<file path="config.mk">
export PLATFORM = asap7
export DESIGN_NAME = write_back_stage
export DESIGN_NICKNAME = d
export VERILOG_FILES = /design/src/rtl/write_back_stage.sv
export SDC_FILE = /design/constraint.sdc
export NUM_CORES = 1
export LEC_CHECK = 0
export BUFFER_PORTS_ARGS = -buffer_cell BUFx2_ASAP7_75t_R
export CAP_MARGIN = 0
export CORE_AREA = 1.2 1.2 13.4 13.6
export CORNER = WC
export DETAILED_ROUTE_END_ITERATION = 8
export DIE_AREA = 0 0 14.6 14.8
export PLACE_DENSITY = 0.86
export SLEW_MARGIN = 20
export SYNTH_ARGS = -nofsm -noshare
export SYNTH_HDL_FRONTEND = slang
export SYNTH_SLANG_ARGS = --single-unit
</file>
<file path="constraint.sdc">
# times in ps, capacitances in fF
create_clock -name clk -period 920 [get_ports clk]
set_input_delay 184 -clock clk [delete_from_list [all_inputs] [get_ports clk]]
set_output_delay 184 -clock clk [all_outputs]
set_load 2 [all_outputs]
</file>
<file path="src/rtl/write_back_stage.sv">
// Final RISC-V pipeline stage: selects the retiring result (ALU, extended load
// data or link address) and drives the register-file write port.
module write_back_stage #(
  parameter int LOAD_TIMEOUT = 16
) (
  input  logic        clk,
  input  logic        rst,
  input  logic        in_valid,
  output logic        in_ready,
  input  logic [31:0] alu_result,
  input  logic [31:0] pc,
  input  logic [1:0]  write_back_type_input,
  input  logic [1:0]  read_status_input,
  input  logic        load_unsigned_input,
  input  logic [4:0]  destination_register_number_input,
  input  logic [31:0] mem_read_data,
  input  logic        mem_read_valid,
  output logic [4:0]  destination_register_number,
  output logic [31:0] write_back_data,
  output logic        write_enable,
  output logic        load_error,
  output logic [31:0] retired_count
);

  localparam int CNT_W = $clog2(LOAD_TIMEOUT + 1);

  typedef enum logic {IDLE, WAIT_LOAD} state_t;

  state_t           state;
  logic [CNT_W-1:0] wait_cnt;

  // Load descriptor captured at accept, consumed when the data returns
  logic [1:0] ld_off_p1;
  logic [1:0] ld_status_p1;
  logic       ld_unsigned_p1;
  logic [4:0] ld_rd_p1;

  logic        is_load;
  logic        imm_we;
  logic [31:0] imm_data;

  assign in_ready = (state == IDLE);
  assign is_load  = (write_back_type_input == 2'b10) && (read_status_input != 2'b00);
  assign imm_we   = (write_back_type_input[0] == 1'b1) &&
                    (destination_register_number_input != 5'd0);

  always_comb begin
    imm_data = 32'd0;
    case (write_back_type_input)
      2'b01:   imm_data = alu_result;
      2'b11:   imm_data = pc + 32'd4;
      default: imm_data = 32'd0;
    endcase
  end

  function automatic logic [31:0] extract_load(input logic [31:0] word,
                                               input logic [1:0]  off,
                                               input logic [1:0]  status,
                                               input logic        uns);
    logic [7:0]         b;
    logic [15:0]        h;
    logic signed [31:0] res;
    b   = 8'(word >> {off, 3'b000});
    h   = off[1] ? word[31:16] : word[15:0];
    res = word;
    case (status)
      2'b01:   res = uns ? {24'd0, b} : {{24{b[7]}}, b};
      2'b10:   res = uns ? {16'd0, h} : {{16{h[15]}}, h};
      default: res = word;
    endcase
    return res;
  endfunction

  always_ff @(posedge clk) begin
    if (state == IDLE && in_valid && is_load) begin
      ld_off_p1      <= alu_result[1:0];
      ld_status_p1   <= read_status_input;
      ld_unsigned_p1 <= load_unsigned_input;
      ld_rd_p1       <= destination_register_number_input;
    end
  end

  // Write-back register: outputs update one cycle after accept or load return
  always_ff @(posedge clk) begin
    if (rst) begin
      state                       <= IDLE;
      wait_cnt                    <= '0;
      destination_register_number <= 5'd0;
      write_back_data             <= 32'd0;
      write_enable                <= 1'b0;
      load_error                  <= 1'b0;
      retired_count               <= 32'd0;
    end else begin
      write_enable                <= 1'b0;
      destination_register_number <= 5'd0;
      case (state)
        IDLE: begin
          if (in_valid) begin
            if (is_load) begin
              state    <= WAIT_LOAD;
              wait_cnt <= '0;
            end else begin
              write_enable                <= imm_we;
              destination_register_number <= imm_we ? destination_register_number_input : 5'd0;
              write_back_data             <= imm_data;
              retired_count               <= retired_count + 32'd1;
            end
          end
        end
        WAIT_LOAD: begin
          if (mem_read_valid) begin
            write_enable                <= (ld_rd_p1 != 5'd0);
            destination_register_number <= ld_rd_p1;
            write_back_data             <= extract_load(mem_read_data, ld_off_p1,
                                                        ld_status_p1, ld_unsigned_p1);
            retired_count               <= retired_count + 32'd1;
            state                       <= IDLE;
          end else if (wait_cnt == CNT_W'(LOAD_TIMEOUT - 2)) begin
            // The increment would reach LOAD_TIMEOUT-1: abandon the load
            load_error    <= 1'b1;
            retired_count <= retired_count + 32'd1;
            state         <= IDLE;
          end else begin
            wait_cnt <= wait_cnt + CNT_W'(1);
          end
        end
        default: state <= IDLE;
      endcase
    end
  end

endmodule

</file>
<file path="asap7_excerpts/config.mk">
# Some lines of asap7/config.mk
# A value set with ?= is a default, which the design's own settings replace.
export DONT_USE_CELLS          = *x1p*_ASAP7* *xp*_ASAP7*
export DONT_USE_CELLS          += SDF* ICG*
export PLACE_DENSITY ?= 0.60
export MIN_ROUTING_LAYER       ?= M2
export MIN_CLK_ROUTING_LAYER   ?= M4
export MAX_ROUTING_LAYER       ?= M7
</file>
<file path="asap7_excerpts/tech.lef">
# Some lines of asap7/lef/asap7_tech_1x_201209.lef
LAYER M2
  TYPE ROUTING ;
  DIRECTION HORIZONTAL ;
  WIDTH 0.018 ;
  PITCH 0.045 0.036 ;
END M2
LAYER M3
  TYPE ROUTING ;
  DIRECTION VERTICAL ;
  PITCH 0.036 ;
  WIDTH 0.018 ;
END M3
LAYER M4
  TYPE ROUTING ;
  DIRECTION HORIZONTAL ;
  PITCH 0.048 ;
  WIDTH 0.024 ;
END M4
LAYER M5
  TYPE ROUTING ;
  DIRECTION VERTICAL ;
  PITCH 0.048 ;
  WIDTH 0.024 ;
END M5
LAYER M6
  TYPE ROUTING ;
  DIRECTION HORIZONTAL ;
  PITCH 0.064 ;
  WIDTH 0.032 ;
END M6
LAYER M7
  TYPE ROUTING ;
  DIRECTION VERTICAL ;
  PITCH 0.064 ;
  WIDTH 0.032 ;
  TYPE ROUTING ;
  DIRECTION VERTICAL ;
END M7
# Some lines of asap7/lef/asap7sc7p5t_28_R_1x_220121a.lef
SITE asap7sc7p5t
  CLASS CORE ;
  SIZE 0.054 BY 0.270 ;
END asap7sc7p5t
</file>
<file path="asap7_excerpts/setRC.tcl">
# Some lines of asap7/setRC.tcl
# kohm/um and fF/um, for estimates until the routed wires are extracted.
set_layer_rc -layer M2 -resistance 4.62311E-02 -capacitance 1.84542E-01
set_layer_rc -layer M3 -resistance 3.63251E-02 -capacitance 1.53955E-01
set_layer_rc -layer M4 -resistance 2.03083E-02 -capacitance 1.89434E-01
set_layer_rc -layer M5 -resistance 1.93005E-02 -capacitance 1.71593E-01
set_layer_rc -layer M6 -resistance 1.18619E-02 -capacitance 1.76146E-01
set_layer_rc -layer M7 -resistance 1.25311E-02 -capacitance 1.47030E-01
set_wire_rc -signal -resistance 3.23151E-02 -capacitance 1.73323E-01
set_wire_rc -clock -resistance 5.13971E-02 -capacitance 1.44549E-01
</file>
<file path="asap7_excerpts/cells.lib">
/* Parts of the Liberty data used for synthesis and timing (excerpt, values as in the source). It
   holds, for a selection of cell families, the type with the most instances after synthesis of run
   1. It also covers part of the worst setup path after layout of run 1. Some of that path's arcs
   have their delay table, with only the index points near the path's slews and loads. Units and
   nominal conditions, the same in each file, are given once. Other cells, attributes and tables are
   omitted. */
/* asap7/lib/NLDM/asap7sc7p5t_AO_RVT_SS_nldm_211120.lib.gz */
library (asap7sc7p5t_AO_RVT_SS_nldm_211120) {
  delay_model : table_lookup;
  capacitive_load_unit (1,ff);
  leakage_power_unit : "1pW";
  time_unit : "1ps";
  voltage_unit : "1V";
  nom_temperature : 100;
  nom_voltage : 0.63;
  operating_conditions (PVT_0P63V_100C) {
    process : 1;
    temperature : 100;
    voltage : 0.63;
  }
  cell (AO21x1_ASAP7_75t_R) {
    area : 0.08748;
    leakage_power () {
      value : 1595.57;
    }
    pin (Y) {
      direction : output;
      function : "(A1 * A2) + (B)";
      max_capacitance : 46.08;
    }
    pin (A1) {
      direction : input;
      capacitance : 0.514506;
    }
    pin (A2) {
      direction : input;
      capacitance : 0.528252;
    }
    pin (B) {
      direction : input;
      capacitance : 0.529141;
    }
  }
}
/* asap7/lib/NLDM/asap7sc7p5t_INVBUF_RVT_SS_nldm_220122.lib.gz */
library (asap7sc7p5t_INVBUF_RVT_SS_nldm_211120) {
  lu_table_template (delay_template_7x7_x1) {
    variable_1 : input_net_transition;
    variable_2 : total_output_net_capacitance;
  }
  cell (INVx1_ASAP7_75t_R) {
    area : 0.04374;
    leakage_power () {
      value : 707.158;
    }
    pin (Y) {
      direction : output;
      function : "!A";
      max_capacitance : 46.08;
    }
    pin (A) {
      direction : input;
      capacitance : 0.578766;
    }
  }
  cell (INVx2_ASAP7_75t_R) {
    area : 0.05832;
    pin (Y) {
      direction : output;
      function : "!A";
      max_capacitance : 92.16;
      timing () {
        related_pin : "A";
        timing_sense : negative_unate;
        timing_type : combinational;
        cell_fall (delay_template_7x7_x1) {
          index_1 ("160, 320");
          index_2 ("23.04, 46.08");
          values ( \
            "119.386, 175.811", \
            "165.692, 236.708" \
          );
        }
      }
    }
    pin (A) {
      direction : input;
      capacitance : 1.10936;
    }
  }
}
/* asap7/lib/NLDM/asap7sc7p5t_OA_RVT_SS_nldm_211120.lib.gz */
library (asap7sc7p5t_OA_RVT_SS_nldm_211120) {
  lu_table_template (delay_template_7x7_x1) {
    variable_1 : input_net_transition;
    variable_2 : total_output_net_capacitance;
  }
  cell (OAI21x1_ASAP7_75t_R) {
    area : 0.11664;
    pin (Y) {
      direction : output;
      function : "(!A1 * !A2) + (!B)";
      max_capacitance : 46.08;
      timing () {
        related_pin : "A1";
        timing_sense : negative_unate;
        timing_type : combinational;
        cell_rise (delay_template_7x7_x1) {
          index_1 ("160, 320");
          index_2 ("11.52, 23.04");
          values ( \
            "134.208, 206.731", \
            "175.307, 259.489" \
          );
        }
      }
    }
    pin (A1) {
      direction : input;
      capacitance : 1.02824;
    }
    pin (A2) {
      direction : input;
      capacitance : 0.874367;
    }
    pin (B) {
      direction : input;
      capacitance : 1.16756;
    }
  }
}
/* asap7/lib/NLDM/asap7sc7p5t_SEQ_RVT_SS_nldm_220123.lib */
library (asap7sc7p5t_SEQ_RVT_SS_nldm_220123) {
  lu_table_template (delay_template_7x7) {
    variable_1 : input_net_transition;
    variable_2 : total_output_net_capacitance;
  }
  cell (DFFHQNx1_ASAP7_75t_R) {
    area : 0.2916;
    leakage_power () {
      value : 3148.24;
    }
    pin (QN) {
      direction : output;
      function : "IQN";
      max_capacitance : 46.08;
      timing () {
        related_pin : "CLK";
        timing_sense : non_unate;
        timing_type : rising_edge;
        cell_rise (delay_template_7x7) {
          index_1 ("20, 40");
          index_2 ("11.52, 23.04");
          values ( \
            "153.635, 227.579", \
            "160.434, 234.392" \
          );
        }
      }
    }
    pin (CLK) {
      direction : input;
      capacitance : 0.446638;
    }
    pin (D) {
      direction : input;
      capacitance : 0.524726;
    }
    ff (IQN,IQNN) {
      clocked_on : "CLK";
      next_state : "!D";
    }
  }
}
/* asap7/lib/NLDM/asap7sc7p5t_SIMPLE_RVT_SS_nldm_211120.lib.gz */
library (asap7sc7p5t_SIMPLE_RVT_SS_nldm_211120) {
  lu_table_template (delay_template_7x7_x1) {
    variable_1 : input_net_transition;
    variable_2 : total_output_net_capacitance;
  }
  cell (AND3x1_ASAP7_75t_R) {
    area : 0.08748;
    pin (Y) {
      direction : output;
      function : "(A * B * C)";
      max_capacitance : 46.08;
      timing () {
        related_pin : "B";
        timing_sense : positive_unate;
        timing_type : combinational;
        cell_rise (delay_template_7x7_x1) {
          index_1 ("5, 10, 20");
          index_2 ("0.72, 1.44");
          values ( \
            "33.6569, 39.564", \
            "34.9345, 40.8306", \
            "37.3614, 43.2361" \
          );
        }
      }
    }
    pin (A) {
      direction : input;
      capacitance : 0.548668;
    }
    pin (B) {
      direction : input;
      capacitance : 0.511133;
    }
    pin (C) {
      direction : input;
      capacitance : 0.510343;
    }
  }
  cell (OR3x1_ASAP7_75t_R) {
    area : 0.08748;
    pin (Y) {
      direction : output;
      function : "(A) + (B) + (C)";
      max_capacitance : 46.08;
      timing () {
        related_pin : "C";
        timing_sense : positive_unate;
        timing_type : combinational;
        cell_rise (delay_template_7x7_x1) {
          index_1 ("80, 160, 320");
          index_2 ("0.72, 1.44");
          values ( \
            "40.4234, 45.4454", \
            "51.9937, 57.2355", \
            "67.084, 72.8118" \
          );
        }
      }
    }
    pin (A) {
      direction : input;
      capacitance : 0.549179;
    }
    pin (B) {
      direction : input;
      capacitance : 0.510903;
    }
    pin (C) {
      direction : input;
      capacitance : 0.511424;
    }
  }
  cell (OR5x1_ASAP7_75t_R) {
    area : 0.11664;
    pin (Y) {
      direction : output;
      function : "(A) + (B) + (C) + (D) + (E)";
      max_capacitance : 46.08;
      timing () {
        related_pin : "C";
        timing_sense : positive_unate;
        timing_type : combinational;
        cell_rise (delay_template_7x7_x1) {
          index_1 ("160, 320");
          index_2 ("5.76, 11.52, 23.04");
          values ( \
            "98.7369, 135.889, 209.481", \
            "119.948, 157.109, 230.942" \
          );
        }
      }
    }
    pin (A) {
      direction : input;
      capacitance : 0.483058;
    }
    pin (B) {
      direction : input;
      capacitance : 0.434739;
    }
    pin (C) {
      direction : input;
      capacitance : 0.433194;
    }
    pin (D) {
      direction : input;
      capacitance : 0.434474;
    }
    pin (E) {
      direction : input;
      capacitance : 0.47167;
    }
  }
}
</file>
======== Use of the excerpt's cells after synthesis of run 1 ========
cells by type
  library cell                   count  total area (µm²)
  INVx1                          90     3.937
  DFFHQNx1                       87     25.369
  AO21x1                         58     5.074
  AND3x1                         54     4.724
  OR3x1                          28     2.449
  OAI21x1                        17     1.983
  OR5x1                          10     1.166
  types not in the excerpt (22)  367    39.293
  total                          711    83.995

======== Cell delays on the worst setup path of the routed design of run 1 ========
Loads are pin plus wire capacitance. Wire resistance can move a delay away from a plain table lookup.
launch
  path kind ............................... reg2reg
  launch clock arrival .................... 95.1 ps
arc by arc
  library cell  arc        edge in and out  input wire delay (ps)  input slew (ps)  fanout  load capacitance (fF)  arc delay (ps)
  DFFHQNx1      CLK to QN  rise to rise     0.0                    39.7             16      12.16                  163.3
  INVx2         A to Y     rise to fall     2.3                    192.5            34      23.49                  125.9
  OAI21x1       A1 to Y    fall to rise     7.5                    162.1            18      12.20                  137.8
  OR5x1         C to Y     rise to rise     3.3                    206.9            9       7.17                   113.7
  OR3x1         C to Y     rise to rise     0.7                    113.2            1       0.63                   44.6
  AND3x1        B to Y     rise to rise     0.0                    16.9             1       0.57                   35.4
at the end point
  arrival ................................. 729.7 ps
  data required time ...................... 993.4 ps
  slack ................................... 263.7 ps

==> flow_results.org, run 1 <==
** Placed design
- The wire-length estimate of the detail-placed layout is 1.675 mm.
- Including well taps, the total number of placed cells is 929.
- At the end of routability-driven placement, the weighted congestion stood at 0.6455.
- Worst setup slack after placement :: 217.1 ps
- Summing all placed instances gives a cell area of 95.94 um2.
- Count of input and output buffers :: 181

** Timing
- Total of endpoints with negative setup slack in the final report :: 0
- Maximum frequency from static timing analysis :: 1.524 GHz
- After layout, the worst setup slack is 263.7 ps.
- Post-Route Hold Slack :: 78.59 ps
- After layout, the worst path uses 71.33% of the clock period.
- Max_slew headroom :: 29.41%
- RSZ-0062 raised after global routing :: no
- Final slew viol count :: 0
- Final hold vios :: 0
- On the final layout, the worst clock skew is 8.148 ps.
- Transition time at the pin with the least slew margin :: 225.9 ps
- Total Negative Setup Slacks :: 0 ps
- After layout, the minimum clock period comes to 656.3 ps.

** Critical path
- Cell family contributing the most delay on the critical path :: simple AND/OR/NAND/NOR gates
- At the worst endpoint, the required time is 993 ps.
- The worst register-to-register path begins at state.
- The slowest stage of the critical path is the DFFHQNx1_ASAP7_75t_R cell.
- Critical path's largest stage delay :: 163 ps
- Worst setup path class :: reg -> reg
- The number of buffers and inverters on the critical path is 1.
- The worst setup path is launched from a register.
- The worst setup path is captured at a register.
- The worst register-to-register path ends at retired_count[25].
- Traced cell by cell, the critical path runs through INVx2 > OAI21x1 > OR5x1 > OR3x1 > AND3x1.
- Counting buffers and inverters, the worst setup path is 5 cells deep.
- For the worst setup path, the data arrival time is 730 ps.
- Register-to-Register Setup Slack :: 264 ps
- Worst Reg2Reg Path Length in Cells :: 5
- CP max FO :: 34

** Clock tree
- The root buffer cell chosen for the clock tree is BUFx4_ASAP7_75t_R.
- For this design, the CTS-stage hold fixing added 0 buffers.
- Clk Latency, worst-skew pair :: 97 ps
- In this run the deepest clock path goes through 2 buffers.
- CTS tree :: built
- Clk slew on worst S/H paths :: 41 ps
- Clock tree synthesis inserted a total of 9 buffers.
- Setup Fix Bufs, Post-CTS :: 0
- # clock sinks :: 87
- CTS H-Tree Depth :: 3
- Post-CTS repair changed the size of 0 cells.

** Hold path
- The path with the worst hold slack has its endpoint at load_error.
- Counting instances, the worst hold path has a depth of 1.
- Path category of the worst min-delay check :: reg -> reg
- Min-delay src :: load_error

** Routing
- Average wire per standard cell :: 2.215 um
- The first detailed-routing pass took 4 iterations.
- Dividing the detail-routed via count by the number of cells gives 7.578.
- Residual DRC :: 0
- For this block, the via count after detailed routing is 7161.
- After detailed routing, the total wire length is 2.093 mm.
- The detailed router finished its first iteration with 237 violations.
- The count of nets left with antenna violations once routing finished came out at 0.

** Cells and area
- Commonest non-fill, non-tap cell in the layout :: BUFx2_ASAP7_75t_R
- Utilization after layout :: 66.18%
- Share of final-layout standard cells stronger than drive strength 1 :: 41.52%
- After routing the design area is 97.70 um2.
- Antenna Cells :: 0
- Flip-flop and latch area :: 25.37 um2
- Area of the multi-input gates :: 50.56 um2
- The library cells used most frequently in the layout, excluding fill and tap cells, are 186 x BUFx2_ASAP7_75t_R, 88 x INVx1_ASAP7_75t_R, 87 x DFFHQNx1_ASAP7_75t_R.
- Growth of design area from synthesis to finish :: 16.32%
- Once layout is complete, the cells apart from fillers number 945.
- The filler cells instantiated in the layout total 785.
- After the last flow step, the layout net total stands at 960.

** Synthesis
- Synthesized Nets :: 821
- After synthesis the cells add up to 84.00 um2.
- For this run, the number of Yosys warnings is 1.
- Fraction of synthesized cell area taken by the top area cell type :: 30.20%
- After synthesis, the cell types taking the most area are DFFHQNx1_ASAP7_75t_R 30%, AO21x1_ASAP7_75t_R 6.0%, AND3x1_ASAP7_75t_R 5.6%.
- Sequential fraction of the synthesis area :: 30.20%
- In this run, synthesis produced a sequential element count of 87.
- Leading area contributor after synthesis :: DFFHQNx1_ASAP7_75t_R
- Average footprint of a synthesized cell :: 0.1181 um2
- Synthesis produced a netlist whose cell count is 711.
- Counting distinct cell types in the post-synthesis netlist gives 29.

** GRT
- First-pass GRT wire length :: 3.185 mm
- Entering global routing, the biggest net connects 38 pins.
- The number of global-route vias before repair was 6730.
- Grt total ovfl :: 0
- Global routing consumed, over all layers together, 11.49% of the routing resources.

** Die
- For this configuration, the core starts out at a cell density of 56.90%.
- Die Outline Area :: 216.1 um2
- Die Span Y :: 14.80 um
- Num rows :: 45
- Die width :: 14.60 um
- CORE AREA :: 147.6 um2
- For this design the top-level I/O count stands at 182.

** Power
- For this design the static power due to leakage is 1211 nW.
- The worst-case IR drop observed on VDD is 905.1 uV.
- Summing internal, switching and leakage power gives 0.2178 mW.
- Power density normalized to cell area :: 2230 nW/um2

** Outcome
- The run finished with clean final reports.

** Run
- Max-cap viol count :: 0
[area by class of cell]
type | instances | share of cell area, %
Sequential cell | 87 | 25.97
Clock inverter | 3 | 0.2985
Inverter | 90 | 4.059
Timing Repair Buffer | 184 | 13.73
Tap cell | 90 | 2.686
Clock buffer | 13 | 1.507
Multi-Input combinational cell | 478 | 51.75
[worst reg2reg max path: cells and delay by family (launching register included)]
family | cells | stage delay (ps)
buf+inv | 1 | 128
flops | 1 | 163
simple gates | 3 | 198
compound gates | 1 | 145
[how the worst max path moves through the flow]
stage                                        start                   to  slack [ps]
after global placement    write_back_type_input[1]    retired_count[26]         227
final                                        state    retired_count[25]         264
after CTS                                    state    retired_count[25]         284
after detailed placement  write_back_type_input[1]    retired_count[26]         217
after floorplan                              pc[5]  write_back_data[28]         352
after global routing                         state    retired_count[27]         249
[flip-flops by register name, summed over array words and instances (netlist names)]
name and flops:
destination_register_number 5, ld_off_p1 2, ld_rd_p1 5, ld_status_p1 2, ld_unsigned_p1 1, load_error 1, retired_count 32, state 1
wait_cnt 5, write_back_data 32, write_enable 1
[per-layer routing]
metal,up-vias,wire length [um],track usage (%)
M7,-,0,0
M6,0,0,0
M5,0,168,5.564
M4,131,298,4.520
M3,588,914,21.21
M2,3654,712,25.15
M1,2788,-,-
[cells by family (layout without fill, tap and decap cells)]
family / Yosys count / count (layout) / share of synthesized area [%]
AO/OA/AOI/OAI: 192 / 192 / 25.71
flip-flops: 87 / 87 / 30.20
buffers and inverters: 146 / 290 / 9.599
XOR/XNOR: 38 / 38 / 7.256
AND/OR/NAND/NOR: 248 / 248 / 27.23
[Yosys cell counts, drive strengths merged]
| cell type | count |
|---|---|
| INV | 90 |
| DFFHQN | 87 |
| AO21 | 58 |
| BUF | 56 |
| AND3 | 54 |
| AND2 | 47 |
| NAND2 | 36 |
| OA21 | 34 |
| AO221 | 31 |
| OR3 | 28 |
| XOR2 | 21 |
| AO32 | 20 |
| AND4 | 19 |
| NOR2 | 19 |
| OAI21 | 17 |
| XNOR2 | 17 |
| OA211 | 13 |
| OR2 | 13 |
| OR4 | 11 |
| OR5 | 10 |
| AND5 | 8 |
| AOI21 | 7 |
| OA22 | 5 |
| AO22 | 4 |
| NOR3 | 3 |
| AO31 | 1 |
| OA222 | 1 |
| OA31 | 1 |
[power breakdown]
| part | internal, mW | switching, mW |
|---|---|---|
| registers | 0.0951 | 0.00574 |
| clock network | 0.0241 | 0.0310 |
| logic | 0.0313 | 0.0294 |
| total | 0.151 | 0.0661 |
Power figures use the tool's default switching activity.
==> run 2: changes to the inputs <==
Settings changed: ABC_AREA from default to 1, CORE_AREA 1.2 1.2 13.4 13.6 to 1.2 1.2 15.4 15.6, DIE_AREA 0 0 14.6 14.8 to 0 0 16.6 16.8, PLACE_DENSITY 0.86 to 0.79.
Clock period 920 ps to 528 ps, I/O delays scaled along.
==> run 2 against run 1 <==
Via count grew 15%. Cell count rose by 26%. Utilization shrank 7.2 points. Non-clock buffer count grew 14. Synthesized cell count rose by 28%. First-iteration DRC count is 39% lower. Count of clock-buffer cells in the layout is 2 lower. Die area grew 29%. Global-route usage decreased by 1.0 points. Clock power grew 92%. Fmax up 34%. Clock skew rose by 0.75 ps.
==> flow_results.org, run 2 <==
** Critical path
- Register-to-Register Setup Slack :: 40 ps (-224 ps)
- The signal on the critical path passes through NOR2x2 > OAI21x1 > NAND2x1 > NOR2x1 > AND2x2 > NAND2x1 > NAND2x1 > AOI21x1.
- Worst Reg2Reg Path Length in Cells :: 8 (+3)
- Number of buffer and inverter stages on the critical path :: 0 (-1)
- Cell family contributing the most delay on the critical path :: simple AND/OR/NAND/NOR gates
- The peak per-stage delay on the critical path was 136 ps (-28 ps).
- Crit path DAT :: 564 ps (-166 ps)
- Among all stages on the critical path, the largest delay is contributed by DFFHQNx2_ASAP7_75t_R.
- Most frequent CP cell :: NAND2x1_ASAP7_75t_R
- Required time at the worst-slack endpoint :: 603 ps (-390 ps)
- The maximum fanout along the worst path is 10 (-71%).
- Worst setup path class :: reg -> reg
- Endpoint of the worst-slack reg-to-reg timing path :: retired_count[13]
- STA classifies the critical path startpoint as a register.
- Crit end category :: register
- The startpoint identified for the worst register-to-register timing path is state.

** Cells and area
- In the layout the commonest cells are 190 x BUFx2_ASAP7_75t_R, 131 x INVx1_ASAP7_75t_R, 125 x NAND2x1_ASAP7_75t_R.
- Largest registers :: retired_count: 32 flops, write_back_data: 32 flops
- The number of fill cells was 1118 (+42%).
- The number of nets in the layout came to 1189 (+24%).
- Commonest non-fill, non-tap cell in the layout :: BUFx2_ASAP7_75t_R
- Post-route cell area :: 117.1 um2 (+20%)
- Share of final-layout standard cells stronger than drive strength 1 :: 28.04% (-13 points)
- Utilization after layout :: 58.95% (-7.2 points)
- The antenna diode instance count was 0 (unchanged).
- Relative to the synthesized area, the layout overhead comes to 16.66%.

** Power
- The static leakage power is 1358 nW (+12%).
- Final Power :: 0.4066 mW (+87%)
- The total power per unit cell area is 3472 nW/um2 (+56%).
- The maximum ir drop on the vdd rail came to 1281 uV (+42%).

** Clock tree
- The clock latency on the worst-skew pair was 98 ps (about the same).
- The total number of H-tree levels was 3 (unchanged).
- Number of buffers created by CTS :: 9 (unchanged)
- # clock sinks :: 87 (unchanged)
- Number of gates resized after CTS :: 0 (unchanged)
- CTS placed an instance of BUFx4_ASAP7_75t_R at the clock tree root.
- CTS tree :: built
- Setup Fix Bufs, Post-CTS :: 0 (unchanged)
- Clk slew on worst S/H paths :: 43 ps (+2 ps)
- The maximum buffer depth of the clock tree was 2 (unchanged).
- The hold buffer count at cts is 0 (unchanged).

** Hold path
- Min-delay src :: load_unsigned_input
- Min-Delay Endpoint :: ld_unsigned_p1
- The worst hold path belongs to the class in -> reg.
- The instance count along the most critical hold path is 2 (+1).

** GRT
- The pin count of the biggest net entering global routing came to 52 (+37%).
- The total routing resource utilization after global routing was 10.50% (-1.0 points).
- Grt total ovfl :: 0 (unchanged)
- First-pass GRT wire length :: 3.779 mm (+19%)
- Via count of the first global-routing pass :: 7589 (+13%)

** Run
- The reported max-cap violation count was 0 (unchanged).

** Timing
- The post-route fraction of the period consumed by the critical path came to 92.51% (+21 points).
- Maximum frequency from static timing analysis :: 2.047 GHz (+34%)
- Setup repair after global routing left no endpoint under its margin.
- Total of endpoints with negative setup slack in the final report :: 0 (unchanged)
- The number of hold violations in the final report was 0 (unchanged).
- The time the final worst path needs with I/O delays and setup was 488.5 ps (-167.8 ps).
- The actual transition at the worst max-transition pin is 202.7 ps (-23.15 ps).
- The worst relative slew slack was 36.64% (+7.2 points).
- Final slew viol count :: 0 (unchanged)
- The worst clock skew was 8.897 ps (+0.7492 ps).
- The worst-case hold slack came to 35.67 ps (-42.92 ps).
- Total Negative Setup Slacks :: 0 ps (unchanged)

** Placed design
- Placer's final routability congestion estimate :: 0.5842 (-9.5%)
- Detailed placer's ending HPWL :: 2.055 mm (+23%)
- Count of input and output buffers :: 181 (unchanged)
- Cell area reported after detailed placement :: 114.7 um2 (+20%)

** Die
- The width of the die came to 16.60 um (+14%).
- I/O pins :: 182 (unchanged)
- Die Span Y :: 16.80 um (+14%)
- Initial core utilization :: 50.53% (-6.4 points)
- Die Outline Area :: 278.9 um2 (+29%)
- Num rows :: 52 (+16%)
- CORE AREA :: 198.6 um2 (+35%)

** Synthesis
- Summed over all instances, the cell type with the most area after synthesis is DFFHQNx1_ASAP7_75t_R.
- Async set-reset flop share out of synthesis :: 0% (unchanged)
- Syn Inst Count :: 911 (+28%)
- For this run, the leading register cell type out of synthesis is DFFHQNx1_ASAP7_75t_R.
- Sequential fraction of the synthesis area :: 25.28% (-4.9 points)
- Fraction of synthesized cell area taken by the top area cell type :: 25.28% (-4.9 points)
- The number of nets produced by synthesis was 1021 (+24%).
- The flip-flop and latch count after synthesis was 87 (unchanged).
- Among all cell types in the netlist, the one instantiated most often is INVx1_ASAP7_75t_R.
- The summed instance area of the synthesized netlist came to 100.4 um2 (+19%).
- Yosys warnings :: 1 (unchanged)
- The number of unique standard cell types used by synthesis is 36 (+24%).
- Top post-synthesis cells by area :: DFFHQNx1_ASAP7_75t_R 25%, AOI21x1_ASAP7_75t_R 12%, NAND2x1_ASAP7_75t_R 11%
- List of most frequent post-synthesis cells :: 133 x INVx1_ASAP7_75t_R, 125 x NAND2x1_ASAP7_75t_R, 112 x NOR2x1_ASAP7_75t_R
- The synthesized area per cell is 0.1102 um2 (-6.7%).

** Outcome
- The run finished with clean final reports.

** Routing
- Iteration-0 DRC Markers :: 144 (-39%)
- Routed via count divided by cell count :: 6.956 (-8.2%)
- The routed wire length per instance was 2.051 um (-7.4%).
- DRT antenna net count :: 0 (unchanged)
- Final routed wirelength across all metal layers :: 2.437 mm (+16%)
- The count of vias placed by the detailed router came to 8264 (+15%).
- TritonRoute pass-1 iters :: 4 (unchanged)
- The DRC violations left is 0 (unchanged).
## run 2: final cells by class
class / instances / area (um2) / area share [%]
multi-input cells: 645 / 65.44 / 55.88
flip-flops and latches: 87 / 25.38 / 21.68
repair buffers: 198 / 14.71 / 12.56
inverters: 138 / 6.138 / 5.242
well taps: 104 / 3.033 / 2.590
clock buffers: 11 / 1.429 / 1.220
clock inverters: 5 / 0.9623 / 0.8218
## run 2: cells by family (layout without fill, tap and decap cells)
| logic type | after synthesis | count (layout) | synth area share, % |
|---|---|---|---|
| AOI/OAI and AO/OA | 283 | 283 | 30.87 |
| buffers and inverters | 179 | 352 | 9.544 |
| DFF | 87 | 87 | 25.28 |
| and+or+nand+nor | 350 | 350 | 32.39 |
| xor gates and xnor gates | 12 | 12 | 1.917 |
## run 2: routing by layer
metal | vias to the layer above | wire [um] | global-route usage [%]
M1 | 3289 | - | -
M2 | 4317 | 886 | 23.83
M3 | 531 | 1131 | 20.35
M4 | 123 | 292 | 3.548
M5 | 4 | 118 | 3.433
M6 | 0 | 7 | 0
M7 | - | 0 | 0
## run 2: worst max-delay path by stage
stage,to,from,cells past startpoint
CTS,retired_count[13],state,8
global route,retired_count[13],state,8
finish,retired_count[13],state,8
detailed placement,retired_count[13],write_back_type_input[0],11
floorplan,write_back_data[17],pc[3],8
global placement,retired_count[13],write_back_type_input[0],11
## run 2: metrics by stage
stage          instances  setup WS, ps
2_1_floorplan        911         107.2
3_3_place_gp        1172         21.76
3_5_place_dp        1172         15.37
4_1_cts             1188         45.00
5_1_grt             1188         22.63
6_report            1188         39.52
## run 2: power by group
| group | total (mW) | leakage [nW] | internal, mW | switching (mW) |
|---|---|---|---|---|
| Clock | 0.106 | 35.1 | 0.0459 | 0.0597 |
| Combinational | 0.128 | 1090 | 0.0510 | 0.0763 |
| Sequential | 0.172 | 231 | 0.165 | 0.00696 |
## run 2: worst register-to-register path: stages, from the launching register on
cell,delay [ps]
DFFHQNx2_ASAP7_75t_R,136
NOR2x2_ASAP7_75t_R,30
OAI21x1_ASAP7_75t_R,38
NAND2x1_ASAP7_75t_R,77
NOR2x1_ASAP7_75t_R,60
AND2x2_ASAP7_75t_R,51
NAND2x1_ASAP7_75t_R,31
NAND2x1_ASAP7_75t_R,22
AOI21x1_ASAP7_75t_R,22
==> run 3: changes to the inputs <==
Settings changed: CORE_AREA 1.2 1.2 15.4 15.6 to 1.2 1.2 14.7 14.9, DIE_AREA 0 0 16.6 16.8 to 0 0 15.9 16.1, PLACE_DENSITY 0.79 to 0.83.
Clock period 528 ps to 460 ps, I/O delays scaled along.
==> run 3 against run 2 <==
Utilization up 6.3 points. Total power grew 15%. Critical path type unchanged. Sequential cell count stayed put. Sequential share of layout area fell by 0.23 points. Routed wire length fell by 0.82%. Clock power grew 10%. Cell count up 1.1%. Final area is 1.1% higher. Highest routed layer is now M5.
==> flow_results.org, run 3 (synthesis gave the netlist of run 2 again) <==
** Outcome
- Result of the run :: completed

** GRT
- The pin count of the biggest net entering global routing is 52 (unchanged).
- The number of global-route vias before repair came to 7701 (+1.5%).
- First-pass GRT wire length :: 3.740 mm (-1.0%)
- The global route total overflow is 0 (unchanged).
- The total routing resource utilization after global routing is 11.35% (+0.86 points).

** Clock tree
- Clock tree root buffer cell :: BUFx4_ASAP7_75t_R
- Number of buffers created by CTS :: 9 (unchanged)
- TritonCTS built the clock tree.
- Clk Latency, worst-skew pair :: 97 ps (about the same)
- The number of clock sinks was 87 (unchanged).
- The maximum buffer depth of the clock tree is 2 (unchanged).
- The total number of H-tree levels was 3 (unchanged).
- The clock-pin slew on the worst setup and hold paths is 43 ps (about the same).

** Timing
- The number of hold violations in the final report was 0 (unchanged).
- Final slew viol count :: 0 (unchanged)
- The time the final worst path needs with I/O delays and setup was 444.3 ps (-44.21 ps).
- Maximum frequency from static timing analysis :: 2.251 GHz (+10%)
- The sum of negative setup slack came to 0 ps (unchanged).
- RSZ-0062 raised after global routing :: no
- Total of endpoints with negative setup slack in the final report :: 0 (unchanged)
- Worst setup skew after layout :: 9.820 ps (+0.9227 ps)
- Final period util :: 96.58% (+4.1 points)
- The actual transition at the worst max-transition pin was 210.4 ps (+7.682 ps).
- Max_slew headroom :: 34.24% (-2.4 points)

** Critical path
- Ordered cell list for the critical path :: BUFx2 > NOR2x1 > AO21x1 > OA22x2 > AOI21x1 > OAI21x1 > AOI21x1
- Start of the worst register-to-register path :: ld_off_p1[1]
- The maximum fanout along the worst path came to 17 (+7).
- Crit path DAT :: 514 ps (-50 ps)
- Among all stages on the critical path, the largest delay is contributed by DFFHQNx1_ASAP7_75t_R.
- Most frequent CP cell :: AOI21x1_ASAP7_75t_R
- The worst setup path is launched from a register.
- Number of buffer and inverter stages on the critical path :: 1 (+1)
- Cell family contributing the most delay on the critical path :: compound AO/OA/AOI/OAI gates
- The peak per-stage delay on the critical path came to 128 ps (-8 ps).
- The required time reported for the critical path endpoint was 529 ps (-74 ps).
- The worst setup path is captured at a register.
- The worst setup path is of the reg -> reg kind.
- Tracing the worst setup path back leads to its startpoint at ld_off_p1[1].

** Die
- Initial core utilization :: 55.29% (+4.8 points)
- The chip height was 16.10 um (-4.2%).
- The core area came to 181.5 um2 (-8.6%).
- The total I/O pin count was 182 (unchanged).
- The area of the die came to 256.0 um2 (-8.2%).
- The width of the die is 15.90 um (-4.2%).
- The number of placement rows was 50 (-3.8%).

** Routing
- The M2 layer wirelength in the final routing was 841 um (-5.1%).
- DRT antenna net count :: 0 (unchanged)
- The via density per instance came to 6.880 (-1.1%).
- TritonRoute pass-1 iters :: 4 (unchanged)
- Vias post-DR :: 8263 (-0.012%)
- The DRC violations left came to 0 (unchanged).
- The M3 wire length came to 1.139 mm (+0.71%).
- Iteration-0 DRC Markers :: 113 (-22%)
- The routed wire length per instance was 2.012 um (-1.9%).
- M4 wirelength from detailed routing :: 316 um (+8.2%)
- The wire length after detailed routing was 2.417 mm (-0.82%).

** Run
- Max-cap viol count :: 0 (unchanged)

** Power
- The total power per unit cell area was 3936 nW/um2 (+13%).
- Leakage power :: 1393 nW (+2.6%)
- Switching Share :: 34.79% (-0.38 points)
- The part of the total power dissipated in the clock network was 25.0% (-1.0 points).
- The switching component of the power is 0.1621 mW (+13%).
- Final Power :: 0.4658 mW (+15%)
- The maximum ir drop on the vdd rail is 2096 uV (+64%).
- The combinational fraction of design power came to 32.5% (+0.9 points).
- Internal :: 0.3024 mW (+15%)
- The proportion of power drawn by flip-flops and latches is 42.5% (about the same).

** Cells and area
- Post-route cell area :: 118.4 um2 (+1.1%)
- Final Instance Count excl. Fillers :: 1201 (+1.1%)
- Growth of design area from synthesis to finish :: 17.92%
- The share of layout cells above drive strength 1 is 29.25% (+1.2 points).
- Largest registers :: retired_count: 32 flops, write_back_data: 32 flops
- Utilization after layout :: 65.20% (+6.3 points)
- The number of nets in the layout was 1206 (+1.4%).
- Leaving out fill and tap cells, the most frequent cell in the layout is BUFx2_ASAP7_75t_R.
- The library cells used most frequently in the layout, excluding fill and tap cells, are 203 x BUFx2_ASAP7_75t_R, 130 x INVx1_ASAP7_75t_R, 125 x NAND2x1_ASAP7_75t_R.
- The antenna diode instance count is 0 (unchanged).

** Placed design
- The area after detailed placement is 116.1 um2 (+1.2%).
- The weighted congestion at the end of routability-driven global placement was 0.6255 (+7.1%).
- The estimated wirelength of the detail-placed design came to 2.046 mm (-0.42%).
- The number of port buffers came to 181 (unchanged).
- Total instance count after detailed placement :: 1184 (+1.0%)

** Hold path
- The worst hold path begins at load_unsigned_input.
- The min-delay analysis places its worst path in the category in -> reg.
[run 3: metrics by stage]
stage	setup slack (ps)	hold slack, ps
after floorplan	42.79	77.11
after global routing	4.668	16.00
after CTS	3.081	19.68
final	15.73	22.46
after detailed placement	0.9226	80.10
after global placement	10.08	80.07
[run 3: what timing repair did]
action / 4_1_cts / 5_1_grt
pin swaps: 0 / 1
gates resized for setup: 2 / 2
hold buffers: 0 / 0
setup buffers: 0 / 1
endpoints found under the setup margin: 1 / 16
[run 3: worst register-to-register path: stages (launching register included)]
cell and delay [ps]:
DFFHQNx1_ASAP7_75t_R 128, BUFx2_ASAP7_75t_R 94, NOR2x1_ASAP7_75t_R 40, AO21x1_ASAP7_75t_R 44, OA22x2_ASAP7_75t_R 45, AOI21x1_ASAP7_75t_R 24, OAI21x1_ASAP7_75t_R 24, AOI21x1_ASAP7_75t_R 19
[run 3: power by group through the flow]
| stage | Clock [mW] | Sequential (mW) | Combinational [mW] |
|---|---|---|---|
| after floorplan | 0 | 0.203 | 0.114 |
| after global placement | 0 | 0.205 | 0.148 |
| after detailed placement | 0 | 0.206 | 0.149 |
| after CTS | 0.117 | 0.198 | 0.149 |
| after global routing | 0.122 | 0.199 | 0.158 |
| final | 0.117 | 0.198 | 0.151 |
[run 3: area by class of cell]
cell class                      instances  area (um2)
Multi-Input combinational cell        645       65.44
Clock buffer                           11       1.429
Fill cell                            1017       63.16
Sequential cell                        87       25.38
Clock inverter                          5      0.6561
Inverter                              138       6.153
Timing Repair Buffer                  215       16.39
Tap cell                              100       2.916
[run 3: path summary, 6_finish.rpt]
| path | endpoint | slack (ps) | depth (start not counted) |
|---|---|---|---|
| max | write_back_data[13] | 16 | 7 |
| min | ld_unsigned_p1 | 22 | 2 |
| max reg2reg | write_back_data[13] | 16 | 7 |
| min reg2reg | wait_cnt[3] | 79 | 1 |
[run 3: routing by layer]
layer	part of all wire, %	GRT usage (%)
M7	0	0
M6	0	0
M5	5.0	3.763
M4	13	3.914
M3	47	22.21
M2	35	25.48
